The PDK used here is ASAP7 with modified .lib files: the timing, capacitance and power values were changed, while the .lef, .gds and wire RC files are unchanged. All results below are for the modified .lib, and differ from what the original PDK gives.

### src/rtl/rr_mux2_stage.sv
// Registered two-input round-robin arbitration stage: merges two valid/ready
// streams into one registered output stream and tags each word with its source.
module rr_mux2_stage #(
    parameter int WIDTH = 16
) (
    input  logic             clk,
    input  logic             reset_n,
    input  logic [WIDTH-1:0] in0_data,
    input  logic             in0_valid,
    output logic             in0_ready,
    input  logic [WIDTH-1:0] in1_data,
    input  logic             in1_valid,
    output logic             in1_ready,
    output logic [WIDTH-1:0] out_data,
    output logic             out_src,
    output logic             out_valid,
    input  logic             out_ready
);

    logic             can_load_s;
    logic             grant_valid_s;
    logic             grant_s;
    logic [WIDTH-1:0] grant_data_s;
    logic             last_grant_r;

    // Arbitration: lone requester wins, contention goes to the source not served last.
    always_comb begin
        can_load_s    = !out_valid || out_ready;
        grant_valid_s = 1'b0;
        grant_s       = 1'b0;
        case ({in1_valid, in0_valid})
            2'b01: begin
                grant_valid_s = 1'b1;
                grant_s       = 1'b0;
            end
            2'b10: begin
                grant_valid_s = 1'b1;
                grant_s       = 1'b1;
            end
            2'b11: begin
                grant_valid_s = 1'b1;
                grant_s       = ~last_grant_r;
            end
            default: begin
                grant_valid_s = 1'b0;
                grant_s       = 1'b0;
            end
        endcase
        grant_data_s = grant_s ? in1_data : in0_data;
    end

    // Ready generation; gated by reset_n so nothing is accepted while in reset.
    always_comb begin
        in0_ready = 1'b0;
        in1_ready = 1'b0;
        if (reset_n && can_load_s && grant_valid_s) begin
            in0_ready = ~grant_s;
            in1_ready = grant_s;
        end else begin
            in0_ready = 1'b0;
            in1_ready = 1'b0;
        end
    end

    // Output register and round-robin pointer; pointer moves only on a transfer.
    always_ff @(posedge clk or negedge reset_n) begin
        if (!reset_n) begin
            out_data     <= {WIDTH{1'b0}};
            out_src      <= 1'b0;
            out_valid    <= 1'b0;
            last_grant_r <= 1'b1;
        end else if (can_load_s && grant_valid_s) begin
            out_data     <= grant_data_s;
            out_src      <= grant_s;
            out_valid    <= 1'b1;
            last_grant_r <= grant_s;
        end else if (out_valid && out_ready) begin
            out_valid    <= 1'b0;
        end else begin
            out_valid    <= out_valid;
        end
    end

endmodule

### config.mk
export PLATFORM = asap7
export DESIGN_NAME = rr_mux2_stage
export DESIGN_NICKNAME = d
export VERILOG_FILES = /design/src/rtl/rr_mux2_stage.sv
export SDC_FILE = /design/constraint.sdc
export NUM_CORES = 1
export LEC_CHECK = 0
export ABC_AREA = 1
export CORE_AREA = 2 2 7.6 7.8
export CORNER = WC
export CTS_CLUSTER_DIAMETER = 15
export DETAILED_ROUTE_END_ITERATION = 8
export DIE_AREA = 0 0 9.6 9.8
export DONT_BUFFER_PORTS = 1
export PLACE_DENSITY = 0.76
export SLEW_MARGIN = 25
export SYNTH_ARGS = -nofsm -noshare
export SYNTH_HDL_FRONTEND = slang
export SYNTH_SLANG_ARGS = --single-unit
export WC_NLDM_LIB_FILES = /design/modified/asap7sc7p5t_AO_RVT_SS_nldm_211120.lib /design/modified/asap7sc7p5t_INVBUF_RVT_SS_nldm_220122.lib /design/modified/asap7sc7p5t_OA_RVT_SS_nldm_211120.lib /design/modified/asap7sc7p5t_SIMPLE_RVT_SS_nldm_211120.lib /design/modified/asap7sc7p5t_SEQ_RVT_SS_nldm_220123.lib
### constraint.sdc
# times in ps, capacitances in fF
create_clock -name clk -period 426 [get_ports clk]
set_input_delay 63.9 -clock clk [delete_from_list [all_inputs] [get_ports clk]]
set_output_delay 63.9 -clock clk [all_outputs]
set_load 3 [all_outputs]
### asap7_excerpts/config.mk
# Excerpt of asap7/config.mk
# The design's config.mk overrides what is set with ?=.
export DONT_USE_CELLS          = *x1p*_ASAP7* *xp*_ASAP7*
export DONT_USE_CELLS          += SDF* ICG*
export IO_PLACER_H             ?= M4
export IO_PLACER_V             ?= M5
export PLACE_DENSITY ?= 0.60
export MIN_ROUTING_LAYER       ?= M2
export MIN_CLK_ROUTING_LAYER   ?= M4
export MAX_ROUTING_LAYER       ?= M7
### asap7_excerpts/tech.lef
# Excerpt of asap7/lef/asap7_tech_1x_201209.lef
LAYER M1
  TYPE ROUTING ;
  DIRECTION VERTICAL ;
  PITCH 0.036 ;
  WIDTH 0.018 ;
END M1
LAYER M2
  TYPE ROUTING ;
  DIRECTION HORIZONTAL ;
  WIDTH 0.018 ;
  PITCH 0.045 0.036 ;
END M2
LAYER M3
  TYPE ROUTING ;
  DIRECTION VERTICAL ;
  PITCH 0.036 ;
  WIDTH 0.018 ;
END M3
LAYER M4
  TYPE ROUTING ;
  DIRECTION HORIZONTAL ;
  PITCH 0.048 ;
  WIDTH 0.024 ;
END M4
LAYER M5
  TYPE ROUTING ;
  DIRECTION VERTICAL ;
  PITCH 0.048 ;
  WIDTH 0.024 ;
END M5
LAYER M6
  TYPE ROUTING ;
  DIRECTION HORIZONTAL ;
  PITCH 0.064 ;
  WIDTH 0.032 ;
END M6
LAYER M7
  TYPE ROUTING ;
  DIRECTION VERTICAL ;
  PITCH 0.064 ;
  WIDTH 0.032 ;
  TYPE ROUTING ;
  DIRECTION VERTICAL ;
END M7
# Excerpt of asap7/lef/asap7sc7p5t_28_R_1x_220121a.lef
SITE asap7sc7p5t
  CLASS CORE ;
  SIZE 0.054 BY 0.270 ;
END asap7sc7p5t
### asap7_excerpts/setRC.tcl
# Excerpt of asap7/setRC.tcl
# Resistance in kohm and capacitance in fF, per um of wire. Final timing uses extracted values instead.
set_layer_rc -layer M2 -resistance 4.62311E-02 -capacitance 1.84542E-01
set_layer_rc -layer M3 -resistance 3.63251E-02 -capacitance 1.53955E-01
set_layer_rc -layer M4 -resistance 2.03083E-02 -capacitance 1.89434E-01
set_layer_rc -layer M5 -resistance 1.93005E-02 -capacitance 1.71593E-01
set_layer_rc -layer M6 -resistance 1.18619E-02 -capacitance 1.76146E-01
set_layer_rc -layer M7 -resistance 1.25311E-02 -capacitance 1.47030E-01
set_wire_rc -signal -resistance 3.23151E-02 -capacitance 1.73323E-01
set_wire_rc -clock -resistance 5.13971E-02 -capacitance 1.44549E-01
### asap7_excerpts/modified/cells.lib
/* modified .lib: these are not the original PDK's values */
/* Excerpt of the modified library that the flow read. It holds, for a selection of cell families,
   the type with the most total area after synthesis of run 1. It also covers part of the worst
   setup path after layout of run 1. Delay tables are given for some arcs of that path, cut to the
   rows and columns near its slews and loads. Further tables are examples, with their first few
   index points only. All files have the units and conditions of the first. Other cells, attributes
   and tables are omitted. */
/* /design/modified/asap7sc7p5t_INVBUF_RVT_SS_nldm_220122.lib (modified) */
library (asap7sc7p5t_INVBUF_RVT_SS_nldm_211120) {
  delay_model : table_lookup;
  capacitive_load_unit (1,ff);
  leakage_power_unit : "1pW";
  time_unit : "1ps";
  voltage_unit : "1V";
  nom_voltage : 0.63;
  lu_table_template (delay_template_7x7_x1) {
    variable_1 : input_net_transition;
    variable_2 : total_output_net_capacitance;
  }
  cell (BUFx10_ASAP7_75t_R) {
    area : 0.20412;
    pin (Y) {
      direction : output;
      function : "A";
      timing () {
        related_pin : "A";
        timing_sense : positive_unate;
        timing_type : combinational;
        cell_rise (delay_template_7x7_x1) {
          index_1 ("40, 80, 160");
          index_2 ("5.76, 11.52");
          values ( \
            "51.091, 57.1686", \
            "65.9547, 72.2895", \
            "86.7901, 93.5352" \
          );
        }
      }
    }
    pin (A) {
      direction : input;
      capacitance : 1.25839;
    }
  }
  cell (BUFx12f_ASAP7_75t_R) {
    area : 0.26244;
    leakage_power () {
      value : 12220.6;
    }
    pin (Y) {
      direction : output;
      function : "A";
    }
    pin (A) {
      direction : input;
      capacitance : 2.43688;
    }
  }
  cell (CKINVDCx16_ASAP7_75t_R) {
    area : 0.4374;
    pin (Y) {
      direction : output;
      function : "!A";
      timing () {
        related_pin : "A";
        timing_sense : negative_unate;
        timing_type : combinational;
        cell_fall (delay_template_7x7_x1) {
          index_1 ("10, 20, 40");
          index_2 ("11.52, 23.04");
          values ( \
            "13.5192, 18.3603", \
            "17.593, 22.9732", \
            "23.3748, 30.9198" \
          );
        }
      }
    }
    pin (A) {
      direction : input;
      capacitance : 10.2961;
    }
  }
  cell (INVx1_ASAP7_75t_R) {
    area : 0.04374;
    leakage_power () {
      value : 1605.25;
    }
    pin (Y) {
      direction : output;
      function : "!A";
    }
    pin (A) {
      direction : input;
      capacitance : 0.671369;
    }
  }
}
/* /design/modified/asap7sc7p5t_OA_RVT_SS_nldm_211120.lib (modified) */
library (asap7sc7p5t_OA_RVT_SS_nldm_211120) {
  lu_table_template (delay_template_7x7_x1) {
    variable_1 : input_net_transition;
    variable_2 : total_output_net_capacitance;
  }
  power_lut_template (power_template_7x7_x1) {
    variable_1 : input_transition_time;
    variable_2 : total_output_net_capacitance;
  }
  cell (OAI21x1_ASAP7_75t_R) {
    area : 0.11664;
    leakage_power () {
      value : 2825.63;
    }
    pin (Y) {
      direction : output;
      function : "(!A1 * !A2) + (!B)";
      timing () {
        related_pin : "A2";
        timing_sense : negative_unate;
        timing_type : combinational;
        cell_rise (delay_template_7x7_x1) {
          index_1 ("40, 80");
          index_2 ("0.72, 1.44, 2.88, 5.76");
          values ( \
            "21.635, 26.573, 35.6001, 52.7751", \
            "26.8124, 33.0404, 43.7425, 62.3549" \
          );
        }
      }
      internal_power () {
        related_pin : "B";
        when : "(!A1 * A2)";
        rise_power (power_template_7x7_x1) {
          index_1 ("5, 10");
          index_2 ("0.72, 1.44");
          values ( \
            "0.236885, 0.239849", \
            "0.232674, 0.235632" \
          );
        }
      }
    }
    pin (A1) {
      direction : input;
      capacitance : 1.37784;
    }
    pin (A2) {
      direction : input;
      capacitance : 1.17165;
    }
    pin (B) {
      direction : input;
      capacitance : 1.56453;
    }
  }
}
/* /design/modified/asap7sc7p5t_SIMPLE_RVT_SS_nldm_211120.lib (modified) */
library (asap7sc7p5t_SIMPLE_RVT_SS_nldm_211120) {
  lu_table_template (delay_template_7x7_x1) {
    variable_1 : input_net_transition;
    variable_2 : total_output_net_capacitance;
  }
  power_lut_template (power_template_7x7_x1) {
    variable_1 : input_transition_time;
    variable_2 : total_output_net_capacitance;
  }
  cell (AND3x1_ASAP7_75t_R) {
    area : 0.08748;
    leakage_power () {
      value : 2246.62;
    }
    pin (Y) {
      direction : output;
      function : "(A * B * C)";
    }
    pin (A) {
      direction : input;
      capacitance : 0.636455;
    }
    pin (B) {
      direction : input;
      capacitance : 0.592914;
    }
    pin (C) {
      direction : input;
      capacitance : 0.591998;
    }
  }
  cell (AND3x2_ASAP7_75t_R) {
    area : 0.10206;
    pin (Y) {
      direction : output;
      function : "(A * B * C)";
      timing () {
        related_pin : "C";
        timing_sense : positive_unate;
        timing_type : combinational;
        cell_fall (delay_template_7x7_x1) {
          index_1 ("5, 10, 20");
          index_2 ("2.88, 5.76, 11.52");
          values ( \
            "26.6753, 33.3971, 45.9167", \
            "28.2029, 34.9303, 47.439", \
            "31.456, 38.1868, 50.7148" \
          );
        }
      }
    }
    pin (A) {
      direction : input;
      capacitance : 0.635759;
    }
    pin (B) {
      direction : input;
      capacitance : 0.590999;
    }
    pin (C) {
      direction : input;
      capacitance : 0.628978;
    }
  }
  cell (NAND2x2_ASAP7_75t_R) {
    area : 0.1458;
    leakage_power () {
      value : 2610.93;
    }
    pin (Y) {
      direction : output;
      function : "(!A) + (!B)";
      timing () {
        related_pin : "A";
        timing_sense : negative_unate;
        timing_type : combinational;
        cell_rise (delay_template_7x7_x1) {
          index_1 ("5, 10");
          index_2 ("1.44, 2.88, 5.76");
          values ( \
            "22.618, 29.8086, 43.9828", \
            "25.0287, 32.3302, 46.5592" \
          );
        }
      }
    }
    pin (A) {
      direction : input;
      capacitance : 1.82704;
    }
    pin (B) {
      direction : input;
      capacitance : 1.94917;
    }
  }
  cell (NOR2x1_ASAP7_75t_R) {
    area : 0.08748;
    leakage_power () {
      value : 2515.71;
    }
    pin (Y) {
      direction : output;
      function : "(!A * !B)";
      timing () {
        related_pin : "A";
        timing_sense : negative_unate;
        timing_type : combinational;
        cell_rise (delay_template_7x7_x1) {
          index_1 ("5, 10, 20");
          index_2 ("0.72, 1.44");
          values ( \
            "17.2914, 23.0576", \
            "19.3152, 25.1241", \
            "22.8187, 28.671" \
          );
        }
      }
      internal_power () {
        related_pin : "B";
        rise_power (power_template_7x7_x1) {
          index_1 ("5, 10, 20");
          index_2 ("0.72, 1.44");
          values ( \
            "0.121763, 0.123535", \
            "0.118498, 0.120624", \
            "0.115865, 0.117594" \
          );
        }
      }
    }
    pin (A) {
      direction : input;
      capacitance : 1.29748;
    }
    pin (B) {
      direction : input;
      capacitance : 1.3188;
    }
  }
  cell (OR3x1_ASAP7_75t_R) {
    area : 0.08748;
    leakage_power () {
      value : 1718.49;
    }
    pin (Y) {
      direction : output;
      function : "(A) + (B) + (C)";
      timing () {
        related_pin : "A";
        timing_sense : positive_unate;
        timing_type : combinational;
        cell_rise (delay_template_7x7_x1) {
          index_1 ("5, 10");
          index_2 ("0.72, 1.44, 2.88");
          values ( \
            "27.3361, 34.2613, 47.5315", \
            "29.8143, 36.7736, 50.1063" \
          );
        }
      }
    }
    pin (A) {
      direction : input;
      capacitance : 0.752375;
    }
    pin (B) {
      direction : input;
      capacitance : 0.699937;
    }
    pin (C) {
      direction : input;
      capacitance : 0.700651;
    }
  }
  cell (TIEHIx1_ASAP7_75t_R) {
    area : 0.04374;
    leakage_power () {
      value : 2.24575;
    }
    pin (H) {
      direction : output;
      function : "1";
    }
  }
}
/* /design/modified/asap7sc7p5t_SEQ_RVT_SS_nldm_220123.lib (modified) */
library (asap7sc7p5t_SEQ_RVT_SS_nldm_220123) {
  lu_table_template (delay_template_7x7) {
    variable_1 : input_net_transition;
    variable_2 : total_output_net_capacitance;
  }
  power_lut_template (passive_power_template_7x1) {
    variable_1 : input_transition_time;
  }
  cell (DFFASRHQNx1_ASAP7_75t_R) {
    area : 0.37908;
    leakage_power () {
      value : 6927.59;
    }
    pin (QN) {
      direction : output;
      function : "IQN";
      timing () {
        related_pin : "CLK";
        timing_sense : non_unate;
        timing_type : rising_edge;
        cell_fall (delay_template_7x7) {
          index_1 ("40, 80");
          index_2 ("1.44, 2.88, 5.76");
          values ( \
            "133.796, 152.415, 179.31", \
            "148.274, 166.894, 193.817" \
          );
        }
      }
    }
    pin (CLK) {
      direction : input;
      capacitance : 0.420963;
      internal_power () {
        when : "(!D * !RESETN * !SETN * !QN)";
        rise_power (passive_power_template_7x1) {
          index_1 ("5, 10");
          values ( \
            "0.15071, 0.149594" \
          );
        }
      }
    }
    pin (D) {
      direction : input;
      capacitance : 0.511977;
    }
    pin (RESETN) {
      direction : input;
      capacitance : 0.682904;
    }
    pin (SETN) {
      direction : input;
      capacitance : 0.995618;
    }
    ff (IQN,IQNN) {
      clear : "!SETN";
      clocked_on : "CLK";
      next_state : "!D";
      preset : "!RESETN";
    }
  }
}
# results with the modified .lib
# ---- Word-level counts from Yosys, hierarchy flattened
# Index checks and enable logic that the tools add are counted.
dict set report classes {
  reduce_logical 8
  muxes 7
  eq_ne 3
  n_bitwise 2
}
# operator n
set ops {}
lappend ops {{16-bit 2-to-1 mux} 1}
lappend ops {{1-bit 2-to-1 mux} 5}
lappend ops {{2-bit == test, second input constant} 2}
lappend ops {{1-bit logical AND} 4}
lappend ops {{3-bit OR reduction} 1}
lappend ops {{2-bit by 1-bit == test with 1-bit output, second input constant} 1}
lappend ops {{1-bit inverter} 2}
lappend ops {{1-bit one-hot mux with 2 select lines} 1}
lappend ops {{2-bit nonzero test} 1}
lappend ops {{1-bit zero test} 1}
lappend ops {{1-bit logical OR} 1}
dict set report word_totals {
  register_bits 19
}

# ---- Depth between registers and ports, before layout
# Gate-level depths: netlist of run 1.
dict set report logic_depth {
  ltp_word 5
  mapped_depth 7
  mapped_depth_nobuf 5
}

# ---- Worst setup path after synthesis of run 1
# OpenSTA, ideal clock, no wires.
dict set report synth_path {
  path_kind {register to register}
  from {reg out_valid}
  to {reg out_data[4]}
  n_path_buf 1
  stages_incl_launch_ff 5
  arrival_ps 360.3
  slack_ps 17.4
  setup_ps 48.4
  cell_sequence {DFFASRHQNx1 NOR2x1 BUFx6f OAI21x1 OAI21x1}
}
dict set report synth_via {
  elab_chain_cells 3
}
# item line_no
set synth_lines {}
lappend synth_lines {{start, declared} 16} ;# output logic out_valid,
lappend synth_lines {{start signal, assigned} 80} ;# out_valid <= out_valid;
lappend synth_lines {{1-bit zero test} 28} ;# can_load_s = !out_valid || out_ready;
lappend synth_lines {{1-bit logical OR} 28}
lappend synth_lines {{1-bit logical AND} 72} ;# end else if (can_load_s && grant_valid_s) begin
lappend synth_lines {{end signal, assigned} 68} ;# out_data <= {WIDTH{1'b0}};
lappend synth_lines {{end signal, assigned} 73} ;# out_data <= grant_data_s;
lappend synth_lines {{end, declared} 14} ;# output logic [WIDTH-1:0] out_data,
# Every way passes these cells.
# A chain may end at the register's enable or synchronous reset.

# ---- Worst setup path in the final report of run 1
dict set report layout_path {
  from {reg last_grant_r}
  to {out in1_ready}
}
dict set report layout_via {
  elab_chain_cells 3
}
# item line_no
set layout_lines {}
lappend layout_lines {{start, declared} 24} ;# logic last_grant_r;
lappend layout_lines {{start signal, assigned} 76} ;# last_grant_r <= grant_s;
lappend layout_lines {{1-bit inverter} 42} ;# grant_s = ~last_grant_r;
lappend layout_lines {{1-bit one-hot mux with 2 select lines} 31} ;# case ({in1_valid, in0_valid})
lappend layout_lines {{1-bit 2-to-1 mux} 56} ;# if (reset_n && can_load_s && grant_valid_s) begin
lappend layout_lines {{end, declared} 13} ;# output logic in1_ready,
# Every way passes these cells.

# ---- Use of the excerpt's cells after synthesis of run 1
# cell n total_area_um2
set synth_cell_usage {}
lappend synth_cell_usage {DFFASRHQNx1 19 7.203}
lappend synth_cell_usage {OAI21x1 51 5.949}
lappend synth_cell_usage {NOR2x1 17 1.487}
lappend synth_cell_usage {BUFx12f 3 0.787}
lappend synth_cell_usage {INVx1 18 0.787}
lappend synth_cell_usage {CKINVDCx16 1 0.437}
lappend synth_cell_usage {AND3x1 2 0.175}
lappend synth_cell_usage {NAND2x2 1 0.146}
lappend synth_cell_usage {OR3x1 1 0.087}
lappend synth_cell_usage {TIEHIx1 1 0.044}
lappend synth_cell_usage {{other types (7)} 7 0.816}
lappend synth_cell_usage {{all cells} 121 17.919}

# ---- Slew, load and delay along the final worst setup path of run 1
# Extracted parasitics: loads include the wires, and delays are computed at the effective capacitance, not at the whole load.
dict set report layout_path_start {
  path_kind {register to output}
  launch_clock_arrival_ps 86.0
}
# cell arc edge_in_out input_wire_delay_ps in_slew_ps output_load_fF arc_delay_ps out_arrival_ps
set layout_path_arcs {}
lappend layout_path_arcs {DFFASRHQNx1 {CLK to QN} {rise to fall} 0.0 60.2 1.84 146.3 232.2}
lappend layout_path_arcs {OAI21x1 {A2 to Y} {fall to rise} 0.1 65.1 2.63 38.9 271.3}
lappend layout_path_arcs {BUFx10 {A to Y} {rise to rise} 0.1 52.9 11.05 61.1 332.5}
lappend layout_path_arcs {CKINVDCx16 {A to Y} {rise to fall} 0.9 33.6 1.66 15.6 349.1}
lappend layout_path_arcs {AND3x2 {C to Y} {fall to fall} 0.2 13.3 3.44 30.4 379.6}
dict set report layout_path_end {
  arrival_ps 380.1
  t_required_ps 362.1
  slack_ps -18.0
}

# results with the modified .lib
==> results.md, run 1 <==
* Most instantiated cells after synthesis: OAI21x1 (51), DFFASRHQNx1 (19), INVx1 (18), NOR2x1 (17), BUFx12f (3)
* Area growth from synthesis to layout at 37.43%
* Total of buffers placed on input and output ports at 0
* Instance count of the mapped netlist at 121
* Final count of hold timing violations at 0
* Final hold slack at 1.693 ps
* Count leader, synth: OAI21x1
* Unrepaired setup endpoints after global routing: true
* Core Area at 29.74 µm²
* Max Cap Viol at 0
* Number of synthesis warnings at 1
* R2R setup slack at 2 ps
* Utilization after layout at 82.79%
* Largest net degree at the start of global routing at 20
* Run status: finished with violations
* Final Instance Count excl. Fillers at around 240
* Startpoint of the lowest-slack hold path: in0_valid
* Depth of the most critical reg-to-reg path at 6
* Fin. max-slew vios at 0
* Pre-Repair DR Iteration Count at 2
* Origin of the critical flop-to-flop path: last_grant_r$_DFFE_PN1P_
* Ys async rst share at 100.0%
* Total detailed-routing wirelength at approximately 480 µm
* Filler cells at roughly 140
* DIE AREA at approximately 94 µm²
* Biggest area contributors in the synthesized netlist: DFFASRHQNx1 (40%), OAI21x1 (33%), NOR2x1 (8.3%)
* 1st-iter DRT viols at 7
* Vias per Instance at 6.066
* Share of the cycle needed by the critical path after routing at 104.2%
* Detailed-route wire length per cell at 1.971 µm
* # setup viols final at 1
* Clock transition at the register clock pins on the worst setup and hold paths after CTS at 62 ps
* Start-to-end type of the worst setup path: reg -> out
* Total number of vias at 1480
* Total negative slack for setup checks at -17.96 ps
* Total inserted antenna cells at 0
* Worst max-slew margin expressed relative to the limit at 49.87%
* Post-synthesis sequential area ratio at 40.20%
* Standby leakage power at 329.4 nW
* TritonCTS clock tree: done
* Total power consumption of the routed design at 0.1040 mW
* Post-Syn Area at 17.92 µm²
* Highest net fanout along the worst path at 2
* Worst endpoint data arrival time at 380 ps
* ANT nets after route at 0
* Layout cell share with drive strength beyond 1 at 38.73%
* Violations in the final reports: negative setup slack
* Least-Margin Pin Slew at 160.4 ps
* Die boundary height at 9.800 µm
* Initial cell density of the core at 60.25%
* Worst path required time at 362 ps
* Mapped Avg Cell Area at 0.1481 µm²
* End point of the most critical hold path: out_data[5]$_DFFE_PN0P_
* End of the worst register-to-register path: last_grant_r$_DFFE_PN1P_
* Pwr per Cell Area at 4223 mW/mm²
* Number of cells in the design after placement at 177
* Number of distinct library cells after synthesis at 17
* Minimum clock period at 444.0 ps
* GRT Total Usage at 6.100%
* Total clock buffers created by CTS at 3
* HPWL Detailed at ~340 µm
* Number of rows in the core area at 20
* I/O pins at 57
* GP Congestion at 0.5260
* Worst setup path start: last_grant_r$_DFFE_PN1P_
* Area share of the largest cell type after synthesis at 40.20%
* Summed area of non-filler cells in the final layout at approximately 25 µm²
* CTS sink count at 19
* CTS H-Tree Depth at 1
* Nets@finish at 242
* Classification of the worst-slack hold path: in -> reg
* Final worst setup slack at -17.96 ps
* Chip width at 9.600 µm
* Largest clock skew in the final design at between 6 and 7 ps
* Worst setup slack before clock tree synthesis at 23.44 ps
* Via count of the first global-routing pass at approximately 1400
* Maximum achievable frequency at between 2000 and 2500 MHz
* Worst Setup End Kind: output pin
* Number of DRC violations after detailed routing at 0
* CTS root buffer: BUFx2
* Grt total ovfl at 0
* Predominant post-synthesis flop cell: DFFASRHQNx1
* Instance area after placement at slightly below 20 µm²
* Clk Latency, worst-skew pair at 86 ps
* FF+latch count, synth at 19
* Maximum buffer depth of the clock tree at 2
* Startpoint types: register
* Global-route wire length before repair at 727 µm
* Peak supply drop at 3.134 mV
* Largest area contributor in the synthesized netlist: DFFASRHQNx1
* Instance count along the most critical hold path at 3
==> repair_timing <==
| item | CTS | global route |
|---|---|---|
| pin swaps | 3 | 1 |
| setup buffers | 7 | 0 |
| endpoints found under the setup margin | 2 | 13 |
| hold endpoints to repair | 36 | 6 |
| resized for setup | 8 | 3 |
| hold buffers | 51 | 3 |
==> sequential cells by signal, indices dropped and copies added, names as in the netlist <==
register,flops
last_grant_r,1
out_data,16
out_src,1
out_valid,1
==> worst max-delay path by stage <==
| stage | to | depth (start not counted) |
|---|---|---|
| after detailed placement | in1_ready | 4 |
| after global placement | in1_ready | 4 |
| after floorplan | out_data[4]$_DFFE_PN0P_ | 4 |
| after CTS | in1_ready | 4 |
| final | in1_ready | 4 |
| after global routing | in1_ready | 4 |
==> area by class of cell <==
type                    count  area (µm²)  area share [%]
clock buffers               4      0.2916           1.184
inverters                  20       1.283           5.210
multi-input cells          74       8.267           33.57
flip-flops and latches     19       7.203           29.25
well taps                  40       1.166           4.737
tie cells                  19      0.8311           3.375
repair buffers             68       5.584           22.68
==> critical path: stages, from the launching register on <==
cell         delay, ps
DFFASRHQNx1        146
OAI21x1             39
BUFx10              61
CKINVDCx16          16
AND3x2              30
==> metal layers <==
layer	wire [µm]	GRT usage [%]	part of all wire (%)	vias to the layer above
M1	-	-	-	537
M2	139	11.35	29	765
M3	229	12.02	48	138
M4	64	2.911	13	40
M5	47	3.629	9.8	0
M6	0	0	0	0
M7	0	0	0	-
==> kinds of logic after synthesis <==
| family | count (synthesis) | share of synthesized area (%) |
|---|---|---|
| flops | 19 | 40.20 |
| other cells | 1 | 0.2441 |
| buf+inv | 27 | 14.16 |
| compound gates | 52 | 34.01 |
| simple gates | 22 | 11.39 |
==> where the power goes <==
part / switching (mW) / internal [mW]
sequential: 0.00254 / 0.0301
clock: 0.0123 / 0.00638
combinational: 0.0368 / 0.0156
total: 0.0515 / 0.0521
==> layout by cell type (no fill, tap or decap), drive strengths merged <==
cell type  Yosys  routed
BUF            7      72
OAI21         51      51
DFFASRHQN     19      19
TIEHI          1      19
INV           19      19
NOR2          18      18
AND3           2       2
OA22           1       1
CKINVDC        1       1
NAND2          1       1
OR3            1       1
Note: power is estimated with default switching activity, not from simulation.
==> inputs of run 2 (changes only) <==
- clock period: 426 -> 510 ps (I/O delays scaled with it)
# results with the modified .lib
==> run 2 against run 1 <==
  * The run now ends clean
  * Register-to-register slack improved by 34 ps
  * Sequential power down 16%
  * First-iteration DRC count grew to 3.7 times the previous value
  * Via count shrank 7.0%
  * Non-clock buffer count is 23 lower
  * Die area did not move
  * Sequential cell count did not move
  * Sequential share of layout area rose by 2.6 points
  * Power is 19% lower
  * Critical path depth stayed put
  * Utilization fell by 6.8 points
  * Largest power group unchanged
  * Highest routed layer unchanged
==> results.md, run 2 (same netlist as run 1, synthesis figures left out) <==
* Total number of vias at about 1400
* CTS H-Tree Depth at 1
* Maximum achievable frequency at just over 2000 MHz
* Family with the most delay on the worst path: flip-flops
* Critical-path cell with the highest stage delay: DFFASRHQNx1
* Largest net degree at the start of global routing at 20
* # setup viols final at 0
* Start-to-end type of the worst setup path: reg -> out
* Depth of the most critical reg-to-reg path at 5
* Instance count along the most critical hold path at 3
* Worst path required time at 434 ps
* CTS root buffer: BUFx2
* Relative contribution of the clock network to total power at 18.6%
* Maximum buffer depth of the clock tree at 2
* Number of DRC violations after detailed routing at 0
* Highest net fanout along the worst path at 18
* Commonest non-fill, non-tap cells in the layout: OAI21x1 (51), BUFx2 (42), DFFASRHQNx1 (19), TIEHIx1 (19), INVx1 (18)
* Unrepaired setup endpoints after global routing: false
* Run status: finished clean
* Total of buffers placed on input and output ports at 0
* Max Cap Viol at 0
* GRT Total Usage at under 10%
* Pre-Repair DR Iteration Count at 4
* Startpoint of the lowest-slack hold path: in0_data[6]
* Via count of the first global-routing pass at roughly 1300
* Power share of the combinational group at 48.9%
* Worst endpoint data arrival time at 413 ps
* Initial cell density of the core at 60.25%
* Largest clock skew in the final design at 3.399 ps
* Global-route wire length before repair at 674 µm
* R2R setup slack at 37 ps
* Share of the cycle needed by the critical path after routing at between 90% and 100%
* Origin of the critical flop-to-flop path: last_grant_r$_DFFE_PN1P_
* Sw Share at 49.87%
* Clock transition at the register clock pins on the worst setup and hold paths after CTS at between 60 and 70 ps
* Startpoint types: register
* Nets@finish at 219
* End point of the most critical hold path: out_data[6]$_DFFE_PN0P_
* DRT M2 WL at 130 µm
* Grt total ovfl at 0
* Peak supply drop at 2.700 mV
* Total negative slack for setup checks at 0 ps
* Total inserted antenna cells at 0
* End of the worst register-to-register path: out_data[7]$_DFFE_PN0P_
* Pwr per Cell Area at 3730 mW/mm²
* DIE AREA at around 94 µm²
* Filler cells at about 150
* Most common library cell in the layout ignoring fill and taps: OAI21x1
* Buffers and inverters on the worst path at 2
* Core Area at 29.74 µm²
* Worst max-slew margin expressed relative to the limit at 49.22%
* M3 wire length at about 200 µm
* Total detailed-routing wirelength at 441 µm
* Final Instance Count excl. Fillers at around 220
* Minimum clock period at between 400 and 500 ps
* ANT nets after route at 0
* M4 layer wire length in the routed design at 64 µm
* Critical path's largest stage delay at roughly 150 ps
* Chip width at 9.600 µm
* Classification of the worst-slack hold path: in -> reg
* Standby leakage power at ~300 nW
* Cell-by-cell listing of the critical path: OAI21x1 -> BUFx10 -> CKINVDCx16 -> AND3x1
* Clk Latency, worst-skew pair at 85 ps
* Largest reg by FF count: out_data
* Relative contribution of sequential cells to total power at 32.5%
* Switching pwr at 0.04206 mW
* Detailed-route wire length per cell at approximately 2 µm
* Total power consumption of the routed design at roughly 0.084 mW
* Final count of hold timing violations at 0
* GP Congestion at 0.5236
* HPWL Detailed at 330.5 µm
* Die boundary height at 9.800 µm
* Utilization after layout at approximately 76%
* Least-Margin Pin Slew at 162.5 ps
* Worst Setup End Kind: output pin
* TritonCTS clock tree: done
* Number of flip-flops in the largest register at 16
* Internal power contribution at between 0.04 and 0.05 mW
* Vias per Instance at 6.231
* Number of cells in the design after placement at 176
* CTS sink count at 19
* Total clock buffers created by CTS at 3
* Fin. max-slew vios at 0
* Layout cell share with drive strength beyond 1 at 29.83%
* I/O pins at 57
* Area growth from synthesis to layout at 26.20%
* 1st-iter DRT viols at 26
* Number of rows in the core area at 20
## run 2: layer usage
metal,part of all wire (%),GRT usage [%]
M2,29,11.66
M3,45,9.987
M4,15,2.867
M5,10,3.587
M6,0,0
M7,0,0
## run 2: power by group through the flow
stage	Combinational, mW	Sequential [mW]	Clock (mW)
finish	0.0412	0.0274	0.0157
detailed placement	0.0345	0.0281	0
global placement	0.0339	0.0280	0
floorplan	0.0334	0.0278	0
CTS	0.0409	0.0275	0.0157
global route	0.0434	0.0277	0.0170
## run 2: worst reg2reg max path, delay by kind of cell, from the launching register on
kind / cells / stage delay (ps)
compound gates: 2 / 65
buf+inv: 2 / 159
flops: 1 / 159
simple gates: 1 / 60
## run 2: repair_timing
item	in CTS	in global routing
setup buffers	3	0
resized for setup	2	0
endpoints found under the hold margin	35	1
hold buffers	34	2
pin swaps	1	1
setup endpoints to repair	2	2
## run 2: layout make-up
type / count / area [µm²] / area share [%]
clock buffer: 4 / 0.2916 / 1.289
inverter: 20 / 1.283 / 5.674
multi-input combinational: 74 / 8.136 / 35.98
sequential: 19 / 7.203 / 31.85
tap: 40 / 1.166 / 5.158
tie: 19 / 0.8311 / 3.675
timing repair buffer: 45 / 3.703 / 16.38
## run 2: worst max-delay path by stage
stage | depth (start not counted) | startpoint | endpoint | slack [ps]
after global routing | 4 | last_grant_r$_DFFE_PN1P_ | in1_ready | 4
after detailed placement | 4 | out_valid$_DFFE_PN0P_ | out_data[13]$_DFFE_PN0P_ | 83
after floorplan | 5 | last_grant_r$_DFFE_PN1P_ | in1_ready | 96
after global placement | 4 | last_grant_r$_DFFE_PN1P_ | in1_ready | 92
after CTS | 4 | last_grant_r$_DFFE_PN1P_ | in1_ready | 11
final | 4 | last_grant_r$_DFFE_PN1P_ | in1_ready | 20
## run 2: per-stage QoR
stage          instance area (µm²)  hold slack, ps  setup WS, ps
6_report                     22.61           6.223         20.10
2_1_floorplan                18.71           20.38         95.77
5_1_grt                      22.61           3.407         4.260
3_3_place_gp                 19.07           24.47         92.20
4_1_cts                      22.18           6.022         11.50
3_5_place_dp                 19.07           24.94         82.67
==> inputs of run 3 (changes only) <==
- CORE_AREA: 2 2 7.6 7.8 -> 2 2 8.1 8.3
- DIE_AREA: 0 0 9.6 9.8 -> 0 0 10.1 10.3
- GPL_TIMING_DRIVEN: default -> 0
- PLACE_DENSITY: 0.76 -> 0.66
# results with the modified .lib
==> run 3 against run 2 <==
  * Sequential cell count is the same
  * Via count is 3.5% lower
  * Clock-buffer cell count unchanged
  * Final cell count increased by 4.5%
  * Sequential power hardly changed
  * Hold slack better by 3.1 ps
  * First-iteration DRC count down 42%
==> results.md, run 3 (same netlist as run 1, synthesis figures left out) <==
* Peak supply drop at 1.277 mV
* CTS H-Tree Depth at 1
* Relative contribution of the clock network to total power at 18.1%
* Most common library cell in the layout ignoring fill and taps: OAI21x1
* Summed area of non-filler cells in the final layout at ~24 µm²
* GP Congestion at 0.5279
* Worst path required time at between 400 and 500 ps
* Run status: finished clean
* Largest clock skew in the final design at between 7 and 8 ps
* 1st-iter DRT viols at 15
* Detailed-route wire length per cell at 1.892 µm
* Number of cells in the design after placement at 183
* Global-route wire length before repair at between 600 and 700 µm
* Pre-Repair DR Iteration Count at 4
* Chip width at approximately 10 µm
* Total detailed-routing wirelength at 437 µm
* Maximum buffer depth of the clock tree at 2
* Worst setup slack before clock tree synthesis at 70.13 ps
* Startpoint types: register
* Commonest non-fill, non-tap cells in the layout: OAI21x1 (51), BUFx2 (49), DFFASRHQNx1 (19), TIEHIx1 (19), INVx1 (18)
* Area growth from synthesis to layout at 31.24%
* Total power consumption of the routed design at ~0.087 mW
* Layout cell share with drive strength beyond 1 at about a third
* M4 global-route usage at ~3.8%
* Classification of the worst-slack hold path: in -> reg
* Power share of the combinational group at 50.4%
* I/O pins at 57
* Total number of vias at around 1300
* Total inserted antenna cells at 0
* Clock transition at the register clock pins on the worst setup and hold paths after CTS at 63 ps
* Sw Share at 49.08%
* Largest reg by FF count: out_data
* Highest net fanout along the worst path at 4
* Internal power contribution at 0.04389 mW
* Die boundary height at 10.30 µm
* Max Cap Viol at 0
* Fin. max-slew vios at 0
* CTS root buffer: BUFx2
* Initial cell density of the core at between 40% and 50%
* Worst max-slew margin expressed relative to the limit at between 40% and 50%
* Minimum clock period at 487.1 ps
* Relative contribution of sequential cells to total power at 31.4%
* Vias per Instance at 5.753
* Final worst setup slack at 22.94 ps
* Number of rows in the core area at 22
* Standby leakage power at 310.4 nW
* Total negative slack for setup checks at 0 ps
* Core Area at approximately 36 µm²
* GRT Total Usage at 5.055%
* Via count of the first global-routing pass at around 1300
* Total clock buffers created by CTS at 3
* M3 routing resource usage after global routing at 9.481%
* Worst Setup End Kind: output pin
* Number of flip-flops in the largest register at 16
* Grt total ovfl at 0
* Maximum achievable frequency at 2053 MHz
* Grt M2 use at 8.922%
* HPWL Detailed at 332.2 µm
* Switching pwr at 0.04260 mW
* Total of buffers placed on input and output ports at 0
* CTS sink count at 19
* Share of the cycle needed by the critical path after routing at a little over nine tenths
* ANT nets after route at 0
* DIE AREA at 104.0 µm²
* Final count of hold timing violations at 0
* Largest net degree at the start of global routing at 20
* TritonCTS clock tree: done
* Clk Latency, worst-skew pair at 87 ps
* Nets@finish at 225
* # setup viols final at 0
* Instance area after placement at 19.99 µm²
* Unrepaired setup endpoints after global routing: false
* Least-Margin Pin Slew at 162.1 ps
* Start-to-end type of the worst setup path: reg -> out
* Number of DRC violations after detailed routing at 0
* Worst endpoint data arrival time at approximately 400 ps
* Final Instance Count excl. Fillers at 231
* Pwr per Cell Area at 3691 mW/mm²
* Most Crowded Layer GR: M3
[run 3: cell type report]
class	count	area, µm²
tap	44	1.283
buffer	6	1.021
timing repair buffer	45	3.281
clock buffer	4	0.2916
tie	19	0.8311
inverter	20	1.283
sequential	19	7.203
fill	207	12.41
multi-input combinational	74	8.325
[run 3: final timing paths]
path / from / endpoint / slack, ps / cells after the start
worst min register to register: out_src$_DFFE_PN0P_ / out_src$_DFFE_PN0P_ / 108 / 1
worst min-delay path: in0_data[4] / out_data[4]$_DFFE_PN0P_ / 9 / 3
worst max register to register: last_grant_r$_DFFE_PN1P_ / out_data[15]$_DFFE_PN0P_ / 48 / 7
worst max-delay path: last_grant_r$_DFFE_PN1P_ / in0_ready / 23 / 4
min in group asynchronous: reset_n / out_data[15]$_DFFE_PN0P_ / 20 / 2
max in group asynchronous: reset_n / last_grant_r$_DFFE_PN1P_ / 385 / 2
[run 3: repair_timing]
action                                  in CTS  in global routing
endpoints found under the setup margin       2                  2
setup buffers                                4                  5
pin swaps                                    1                  1
gates cloned                                 0                  0
hold buffers                                34                  2
gates resized for setup                      1                  4
hold endpoints to repair                    35                  1
[run 3: critical path: stages (launching register included)]
cell and delay [ps]:
DFFASRHQNx1 151, OAI21x1 43, BUFx12f 52, BUFx12f 37, AND3x4 38
[run 3: power groups by stage]
stage / Clock (mW) / Sequential (mW) / Combinational (mW)
final: 0.0157 / 0.0273 / 0.0438
after global routing: 0.0174 / 0.0276 / 0.0462
after CTS: 0.0163 / 0.0272 / 0.0439
after detailed placement: 0 / 0.0280 / 0.0366
after global placement: 0 / 0.0280 / 0.0361
after floorplan: 0 / 0.0278 / 0.0334
[run 3: routing by layer]
metal	part of all wire, %	routed length [µm]	vias to the layer above
M2	33	146	705
M1	-	-	503
M5	7.1	31	0
M7	0	0	-
M6	0	0	0
M3	45	197	93
M4	14	61	28
[run 3: per-stage QoR]
stage               utilization, %  hold WS (ps)
global placement             55.64         24.31
CTS                          64.20         2.964
detailed placement           55.64         25.20
global route                 65.46        0.6096
floorplan                        -         20.38
finish                       65.46         9.314
